[src/rtl/cache_req_queue.sv]
// cache_req_queue: buffers CPU cache requests in a small FIFO and issues them
// one at a time to a cache controller. Each request is held on the controller
// port for HOLD_CYCLES cycles, then the controller result goes back to the CPU.
// Optional macro CACHE_REQ_QUEUE_POSTED_WR_EN: when defined, writes are posted
// and complete without a CPU response.

module cache_req_queue #(
  parameter int WORD_SIZE   = 32,
  parameter int DEPTH       = 4,
  parameter int HOLD_CYCLES = 6
) (
  input  logic                   clk,
  input  logic                   rst,
  // CPU request channel
  input  logic                   req_valid,
  output logic                   req_ready,
  input  logic                   req_wr,
  input  logic [WORD_SIZE-1:0]   req_addr,
  input  logic [WORD_SIZE-1:0]   req_data,
  // CPU response channel
  output logic                   rsp_valid,
  input  logic                   rsp_ready,
  output logic [WORD_SIZE-1:0]   rsp_data,
  output logic                   rsp_wr,
  // cache controller side
  output logic                   ctl_wr_en,
  output logic [WORD_SIZE-1:0]   ctl_addr,
  output logic [WORD_SIZE-1:0]   ctl_data,
  input  logic [WORD_SIZE-1:0]   ctl_data_out,
  // status
  output logic                   busy,
  output logic [$clog2(DEPTH):0] occupancy
);

  localparam int AW = $clog2(DEPTH);
  localparam int HW = $clog2(HOLD_CYCLES);
  localparam int EW = 2 * WORD_SIZE + 1;

  localparam logic [AW:0]   OCC_ONE   = (AW + 1)'(1);
  localparam logic [AW:0]   OCC_FULL  = (AW + 1)'(DEPTH);
  localparam logic [AW-1:0] PTR_ONE   = AW'(1);
  localparam logic [HW-1:0] HOLD_ONE  = HW'(1);
  localparam logic [HW-1:0] HOLD_LAST = HW'(HOLD_CYCLES - 1);

  typedef enum logic [1:0] {
    IDLE  = 2'd0,
    ISSUE = 2'd1,
    RESP  = 2'd2
  } state_t;

  state_t state;
  state_t state_next;

  // FIFO storage: {wr, addr, data} per entry, no reset so it maps onto RAM
  logic [EW-1:0] mem [DEPTH];

  logic [AW-1:0] head;
  logic [AW-1:0] tail;
  logic [HW-1:0] hold_cnt;
  logic          issue_wr;
  logic          push;
  logic          pop;
  logic          capture;

  // Ready depends only on the registered count, so a full queue never accepts
  // even when the FSM is popping in the same cycle.
  assign req_ready = (occupancy < OCC_FULL);
  assign push      = req_valid && req_ready;

  assign busy      = (state != IDLE);
  assign rsp_valid = (state == RESP);
  assign ctl_wr_en = (state == ISSUE) && issue_wr;

  // State register
  always_ff @(posedge clk or posedge rst) begin
    if (rst) begin
      state <= IDLE;
    end else begin
      state <= state_next;
    end
  end

  // Next-state logic: pop when idle, hold the request, then present the result
  always_comb begin
    state_next = state;
    pop        = 1'b0;
    capture    = 1'b0;
    case (state)
      IDLE: begin
        if (occupancy != '0) begin
          pop        = 1'b1;
          state_next = ISSUE;
        end
      end
      ISSUE: begin
        if (hold_cnt == HOLD_LAST) begin
`ifdef CACHE_REQ_QUEUE_POSTED_WR_EN
          if (issue_wr) begin
            state_next = IDLE;
          end else begin
            capture    = 1'b1;
            state_next = RESP;
          end
`else
          capture    = 1'b1;
          state_next = RESP;
`endif
        end
      end
      RESP: begin
        if (rsp_ready) begin
          state_next = IDLE;
        end
      end
      default: state_next = IDLE;
    endcase
  end

  // FIFO write port: accepted requests land at the tail
  always_ff @(posedge clk) begin
    if (push) begin
      mem[tail] <= {req_wr, req_addr, req_data};
    end
  end

  // Pointers, count, issue registers, hold counter and response capture
  always_ff @(posedge clk or posedge rst) begin
    if (rst) begin
      head      <= '0;
      tail      <= '0;
      occupancy <= '0;
      hold_cnt  <= '0;
      issue_wr  <= 1'b0;
      ctl_addr  <= '0;
      ctl_data  <= '0;
      rsp_data  <= '0;
      rsp_wr    <= 1'b0;
    end else begin
      if (push) begin
        tail <= tail + PTR_ONE;
      end
      if (pop) begin
        head                          <= head + PTR_ONE;
        {issue_wr, ctl_addr, ctl_data} <= mem[head];
        hold_cnt                      <= '0;
      end else if (state == ISSUE) begin
        hold_cnt <= hold_cnt + HOLD_ONE;
      end
      case ({push, pop})
        2'b10:   occupancy <= occupancy + OCC_ONE;
        2'b01:   occupancy <= occupancy - OCC_ONE;
        default: occupancy <= occupancy;
      endcase
      if (capture) begin
        rsp_data <= ctl_data_out;
        rsp_wr   <= issue_wr;
      end
    end
  end

endmodule

[config.mk]
export PLATFORM = ihp-sg13g2
export DESIGN_NAME = cache_req_queue
export DESIGN_NICKNAME = d
export VERILOG_FILES = /design/src/rtl/cache_req_queue.sv
export SDC_FILE = /design/constraint.sdc
export NUM_CORES = 1
export LEC_CHECK = 0
export BUFFER_PORTS_ARGS = -buffer_cell sg13g2_buf_2
export CORE_MARGIN = 22
export CORE_UTILIZATION = 55
export DETAILED_ROUTE_END_ITERATION = 6
export PLACE_DENSITY = 0.86
export SLEW_MARGIN = 20
export SYNTH_ARGS = -nofsm -noshare
export SYNTH_HDL_FRONTEND = slang
export SYNTH_SLANG_ARGS = --single-unit
[constraint.sdc]
create_clock -name clk -period 3.82 [get_ports clk]
set_input_delay 0.764 -clock clk [delete_from_list [all_inputs] [get_ports clk]]
set_output_delay 0.764 -clock clk [all_outputs]
set_load 0.005 [all_outputs]
==> results of run 1 <==
-- flip-flops by register name, indices dropped and copies added, names as in the netlist --
| signal | flops |
|---|---|
| tail | 2 |
| head | 2 |
| ctl_data | 32 |
| mem | 260 |
| rsp_wr | 1 |
| ctl_addr | 32 |
| rsp_data | 32 |
| occupancy | 3 |
| state | 2 |
| issue_wr | 1 |
| hold_cnt | 3 |
-- routing by layer --
layer   vias to the layer above  GRT usage
Metal1                     4535          -
Metal4                        0          0
Metal2                     3844     0.2093
Metal5                        -          0
Metal3                       26     0.1328
-- logic make-up after synthesis --
family	synth area share
AOI/OAI and AO/OA	0.002008
muxes	0.3103
buffers and inverters	0.04662
other	0.0002510
xor gates and xnor gates	0.003514
and+or+nand+nor	0.01048
DFF	0.6268
-- power by group --
group	total, W	switching [W]	internal [W]
Clock	0.00310	0.00108	0.00203
Combinational	0.00337	0.00114	0.00224
Sequential	0.00853	0.000683	0.00784
-- metrics by stage --
step	instances	hold slack (ns)	area (um2)
final	1455	0.3140	34430
after global routing	1455	0.3208	34430
after CTS	1455	0.3170	34430
after detailed placement	1397	0.3092	32000
after global placement	1397	0.2933	32000
after floorplan	1159	0.2812	30800
-- synthesized netlist by cell type --
| master | instances | area (um2) |
|---|---|---|
| sg13g2_buf_16 | 12 | 544.3 |
| sg13g2_nand2b_1 | 3 | 27.22 |
| sg13g2_buf_2 | 15 | 136.1 |
| sg13g2_nor2_1 | 3 | 21.77 |
| sg13g2_dfrbpq_1 | 370 | 18130 |
| sg13g2_nand3_1 | 3 | 27.22 |
| sg13g2_nor3_1 | 2 | 18.14 |
| sg13g2_inv_1 | 3 | 16.33 |
| sg13g2_buf_8 | 23 | 542.5 |
| sg13g2_buf_4 | 5 | 72.58 |
| sg13g2_buf_1 | 4 | 29.03 |
| sg13g2_mux4_1 | 65 | 2477 |
| sg13g2_nor3_2 | 2 | 32.66 |
| sg13g2_nand2_1 | 3 | 21.77 |
| sg13g2_nor2_2 | 2 | 21.77 |
| sg13g2_and3_1 | 1 | 12.70 |
| sg13g2_o21ai_1 | 5 | 45.36 |
| sg13g2_mux2_1 | 358 | 6496 |
| sg13g2_nand3b_1 | 3 | 38.10 |
| sg13g2_nor2b_1 | 3 | 27.22 |
| sg13g2_nor2b_2 | 1 | 12.70 |
| sg13g2_or2_1 | 1 | 9.072 |
| sg13g2_and2_1 | 1 | 9.072 |
| sg13g2_xnor2_1 | 4 | 58.06 |
| sg13g2_nand2_2 | 1 | 10.89 |
| sg13g2_a21o_1 | 1 | 12.70 |
| sg13g2_or3_1 | 1 | 12.70 |
| sg13g2_xor2_1 | 3 | 43.55 |
| sg13g2_tiehi | 1 | 7.258 |
| sg13g2_inv_2 | 1 | 7.258 |
-- cell usage in the layout, fill, tap and decap left out, types with 2 or more instances in the layout --
cell             count
sg13g2_mux2_1      358
sg13g2_buf_8         9
sg13g2_nand3b_1      3
sg13g2_xor2_1        3
sg13g2_nand2_1       3
sg13g2_nor2_2        2
sg13g2_nor2b_1       3
sg13g2_buf_2       205
sg13g2_inv_1         3
sg13g2_mux4_1       65
sg13g2_tiehi       260
sg13g2_nor3_1        2
sg13g2_nor2_1        3
sg13g2_buf_1        92
sg13g2_nand3_1       3
sg13g2_nor3_2        2
sg13g2_buf_16       49
sg13g2_nand2b_1      3
sg13g2_o21ai_1       5
sg13g2_xnor2_1       4
sg13g2_dfrbpq_1    370
-- path summary, 6_finish.rpt --
check	start	to	slack, ns	cells after the start
setup / recovery	req_valid	mem[1][20]	1.74	8
hold / removal	ctl_data[9]	ctl_data[9]	0.31	1
setup reg to reg	state[0]	ctl_data[28]	1.84	6
hold reg to reg	ctl_data[9]	ctl_data[9]	0.31	1
max in group asynchronous	rst	ctl_data[25]	2.13	5
min in group asynchronous	rst	occupancy[0]	0.99	3
-- cell type report --
class | instances | area share
flip-flops and latches | 370 | 0.5264
multi-input cells | 466 | 0.2740
repair buffers | 297 | 0.07340
clock buffers | 58 | 0.07071
tie cells | 260 | 0.05480
inverters | 4 | 0.0006850
-- worst max-delay path, cell delays in order --
cell and delay (ns):
sg13g2_buf_2 0.06, sg13g2_nor2b_2 0.19, sg13g2_nand2_2 0.13, sg13g2_nor2_2 0.18, sg13g2_buf_1 0.22, sg13g2_buf_1 0.26, sg13g2_buf_1 0.26, sg13g2_mux2_1 0.21
==> flow_metrics.env, run 1 <==
export IMPL_worst_setup_hold_path_clk_slew_ns=0.03
export IMPL_cts_htree_levels=3
export IMPL_die_w_um=273.3
export IMPL_cts_repair_resize_count=0
export IMPL_clock_skew_final_ns=0.01273
export IMPL_design_power_total_w=0.01501
export IMPL_rsz0062_at_grt="no"
export IMPL_initial_core_util=0.5568
export IMPL_drc_violation_count_after_routing=0
export IMPL_report_final_hold_viol_count=0
export IMPL_criticalPathCategory="in -> reg"
export IMPL_slew_headroom=0.8136
export IMPL_path_max_fanout=8
export IMPL_core_rowCount=60
export IMPL_metal4_wirelength_um=277
export IMPL_pins_over_their_fanout_limit=0
export IMPL_yosysWarningCount=1
export IMPL_synth_cells=900
export IMPL_arrival_ns=2.27
export IMPL_clock_sinks=370
export IMPL_post_route_min_period_ns=2.078
export IMPL_grt_use_total=0.08353
export IMPL_transition_time_at_the_pin_with_the_least_slew_margin_ns=0.4674
export IMPL_vias_post_dr=8405
export IMPL_place_gp_congestion=0.5101
export IMPL_ant_nets=0
export IMPL_final_critical_path_setup_slack_ns=1.742
export IMPL_critPathRequiredTime_ns=4.01
export IMPL_synth_avg_cell_area_um2=32.13
export IMPL_drt_wl_total_um=48140
export IMPL_flip_flop_and_latch_area_um2=18130
export IMPL_post_cts_setup_buffers=0
export IMPL_grt_first_pass_wirelength_um=72140
export IMPL_post_drt_via_cell_ratio=5.777
export IMPL_setup_violations=0
export IMPL_area_growth_syn_to_layout_pct=19.08
export IMPL_top_layer_reached_by_signal_wires="Metal4"
export IMPL_timing_max_transition_violations_final=0
export IMPL_avgRoutedWirePerCell_um=33.08
export IMPL_dp_hpwl_um=37010
export IMPL_worstSkewPairLatency_ns=0.32
export IMPL_postSynthRegisterBits=370
export IMPL_netlist_cell_type_count=30
export IMPL_type_of_the_worst_min_delay_path="reg -> reg"
export IMPL_wl_metal2_um=26520
export IMPL_cts_tree="done"
export IMPL_vias_in_the_first_global_route=9507
export IMPL_wl_metal3_um=21340
export IMPL_io_buffer_count=204
export IMPL_floorplan_io_pins=205
export IMPL_design_core_area_um2=51930
export IMPL_max_vdd_drop_v=0.003579
export IMPL_die_area_um2=74690
export IMPL_critical_path_startpoint_type="input port"
export IMPL_sequential_area_share_after_synthesis=0.6268
export IMPL_pre_cts_ws_ns=1.434
export IMPL_post_route_util=0.6631
export IMPL_cts_buffers=56
export IMPL_total_leakage_power_nw=1366
export IMPL_synthesis_area_um2=28920
export IMPL_design_final_nets=1556
export IMPL_result_of_the_run="completed"
export IMPL_dieHeight_um=273.3
export IMPL_p_per_area_nw_per_um2=435.8
export IMPL_drt_iter0_drc=280
export IMPL_achievable_frequency_ghz=0.4812
export IMPL_finalSetupTns_ns=0
export IMPL_drv_cap=0
export IMPL_post_route_cells_drive_above_1_share=0.1856
export IMPL_grt_antenna_before_repair=0
export IMPL_clock_tree_buffer_depth=3
export IMPL_end_kind="flip-flop"
export IMPL_layout_filler_cells=2183
export IMPL_pin_count_of_the_biggest_net_entering_global_routing=9
export IMPL_n_antenna_cell=0
export IMPL_clock_tree_root_cell="sg13g2_buf_8"
export IMPL_cts_hold_repair_buffers=0
export IMPL_layout_worst_path_cycle_share=0.5440
export IMPL_multi_input_comb_area_um2=9435
export IMPL_overflow=0
export IMPL_well_taps=0
export IMPL_drt_pass1_iterations=4
Note: power is estimated with default switching activity, not from simulation.
==> run 2: changes to the inputs <==
clock period = 2 ns   (was 3.82 ns; I/O delays follow)
==> run 2 against run 1 <==
  * Critical path depth decreased by 1
  * Largest power group unchanged
  * First-iteration DRC count decreased by 6.8%
  * Largest cell class unchanged
  * Clock power increased by 91%
==> flow_metrics.env, run 2 (same netlist as run 1, synthesis figures left out) <==
export IMPL_dieHeight_um=273.3
export IMPL_clock_tree_buffer_depth=3
export IMPL_pins_over_their_fanout_limit=0
export IMPL_layout_filler_cells=2129
export IMPL_area_growth_syn_to_layout_pct=20.07
export IMPL_flip_flop_and_latch_area_um2=18130
export IMPL_clock_skew_final_ns=0.006363
export IMPL_multi_input_comb_area_um2=9435
export IMPL_layout_cells_most_common="sg13g2_dfrbpq_1"
export IMPL_slew_headroom=0.8419
export IMPL_die_w_um=273.3
export IMPL_reg2reg_to="mem[0][63]"
export IMPL_dp_hpwl_um=37600
export IMPL_cts_hold_repair_buffers=0
export IMPL_arrival_ns=1.74
export IMPL_wl_metal3_um=21590
export IMPL_cts_repair_resize_count=0
export IMPL_cts_buffers=56
export IMPL_well_taps=0
export IMPL_layout_cells_most_common_list="sg13g2_dfrbpq_1, sg13g2_mux2_1, sg13g2_tiehi"
export IMPL_total_leakage_power_nw=1365
export IMPL_largest_register="mem"
export IMPL_design_power_total_w=0.02873
export IMPL_wl_metal2_um=27080
export IMPL_post_route_util=0.6686
export IMPL_metal4_wirelength_um=459
export IMPL_ant_nets=0
export IMPL_worst_hold_startpoint="ctl_data_out[16]"
export IMPL_die_area_um2=74690
export IMPL_grt_antenna_before_repair=0
export IMPL_design_final_nets=1578
export IMPL_achievable_frequency_ghz=0.6488
export IMPL_rsz0062_at_grt="no"
export IMPL_clock_sinks=370
export IMPL_cts_tree="done"
export IMPL_setup_violations=0
export IMPL_grt_use_total=0.08558
export IMPL_criticalPathCategory="reg -> reg"
export IMPL_overflow=0
export IMPL_post_route_min_period_ns=1.541
export IMPL_timing_max_transition_violations_final=0
export IMPL_design_core_area_um2=51930
export IMPL_critical_path_startpoint_type="flip-flop"
export IMPL_p_per_area_nw_per_um2=827.4
export IMPL_n_antenna_cell=0
export IMPL_vias_in_the_first_global_route=9852
export IMPL_place_gp_congestion=0.5146
export IMPL_drc_violation_count_after_routing=0
export IMPL_path_max_fanout=8
export IMPL_finalSetupTns_ns=0
export IMPL_largest_register_ff_count=260
export IMPL_report_final_hold_viol_count=0
export IMPL_clock_tree_root_cell="sg13g2_buf_8"
export IMPL_drv_cap=0
export IMPL_post_drt_via_cell_ratio=5.844
export IMPL_pin_count_of_the_biggest_net_entering_global_routing=9
export IMPL_grt_first_pass_wirelength_um=73970
export IMPL_drt_wl_total_um=49140
export IMPL_floorplan_io_pins=205
export IMPL_initial_core_util=0.5568
export IMPL_min_delay_worst_endpoint="rsp_data[16]"
export IMPL_critPathRequiredTime_ns=2.20
export IMPL_core_rowCount=60
export IMPL_end_kind="flip-flop"
export IMPL_transition_time_at_the_pin_with_the_least_slew_margin_ns=0.3964
export IMPL_worstSkewPairLatency_ns=0.32
export IMPL_post_route_cells_drive_above_1_share=0.2045
export IMPL_ff2ff_setup_slack_ns=0.46
export IMPL_max_vdd_drop_v=0.008654
export IMPL_result_of_the_run="completed"
export IMPL_cts_htree_levels=3
export IMPL_avgRoutedWirePerCell_um=33.27
export IMPL_worst_r2r_cell_count=7
export IMPL_worstReg2RegStart="occupancy[2]"
export IMPL_layout_worst_path_cycle_share=0.7707
export IMPL_worst_setup_hold_path_clk_slew_ns=0.03
export IMPL_startpoint="occupancy[2]"
export IMPL_vias_post_dr=8631
export IMPL_drt_iter0_drc=261
export IMPL_drt_pass1_iterations=4
export IMPL_post_cts_setup_buffers=0
export IMPL_type_of_the_worst_min_delay_path="in -> reg"
export IMPL_io_buffer_count=204
export IMPL_holdPathStages=2
[run 2: cell types whose count changed in the layout (fill, tap and decap cells not counted), sizes merged]
| cell | previous run | this run |
|---|---|---|
| buf | 355 | 377 |
[run 2: layer usage]
metal | up-vias | share of wire | track usage
Metal5 | - | 0 | 0
Metal4 | 0 | 0.0093 | 0
Metal3 | 62 | 0.44 | 0.1364
Metal2 | 3976 | 0.55 | 0.2139
Metal1 | 4593 | - | -
[run 2: how the worst max path moves through the flow]
stage | to | slack [ns] | depth (start not counted)
after floorplan | ctl_addr[0] | 0.43 | 1
after global placement | mem[3][22] | 0.34 | 7
after detailed placement | mem[0][9] | 0.17 | 8
after CTS | mem[0][63] | 0.43 | 7
after global routing | mem[0][9] | 0.34 | 7
final | mem[0][63] | 0.46 | 7
[run 2: final cells by class]
type | count | share of cell area
Sequential cell | 370 | 0.5221
Multi-Input combinational cell | 466 | 0.2718
Timing Repair Buffer | 319 | 0.08095
Clock buffer | 58 | 0.07013
Tie cell | 260 | 0.05435
Inverter | 4 | 0.0007316
[run 2: critical path: stages, from the launching register on]
cell and delay, ns:
sg13g2_dfrbpq_1 0.22, sg13g2_nor2b_2 0.18, sg13g2_inv_2 0.08, sg13g2_nor3_2 0.21
sg13g2_buf_1 0.16, sg13g2_buf_4 0.11, sg13g2_buf_1 0.25, sg13g2_mux2_1 0.23
[run 2: where the power goes]
part	total [W]	internal, W	switching [W]
combinational	0.00651	0.00432	0.00219
sequential	0.0163	0.0150	0.00130
clock	0.00593	0.00387	0.00206
[run 2: stage by stage]
stage               worst slack (ns)  hold slack (ns)  cell area [um2]  instances
floorplan                     0.4287           0.2812            30800       1159
global placement              0.3363           0.2930            32280       1418
detailed placement            0.1714           0.3089            32280       1419
CTS                           0.4309           0.2313            34720       1477
global route                  0.3372           0.2148            34720       1477
finish                        0.4587           0.2661            34720       1477
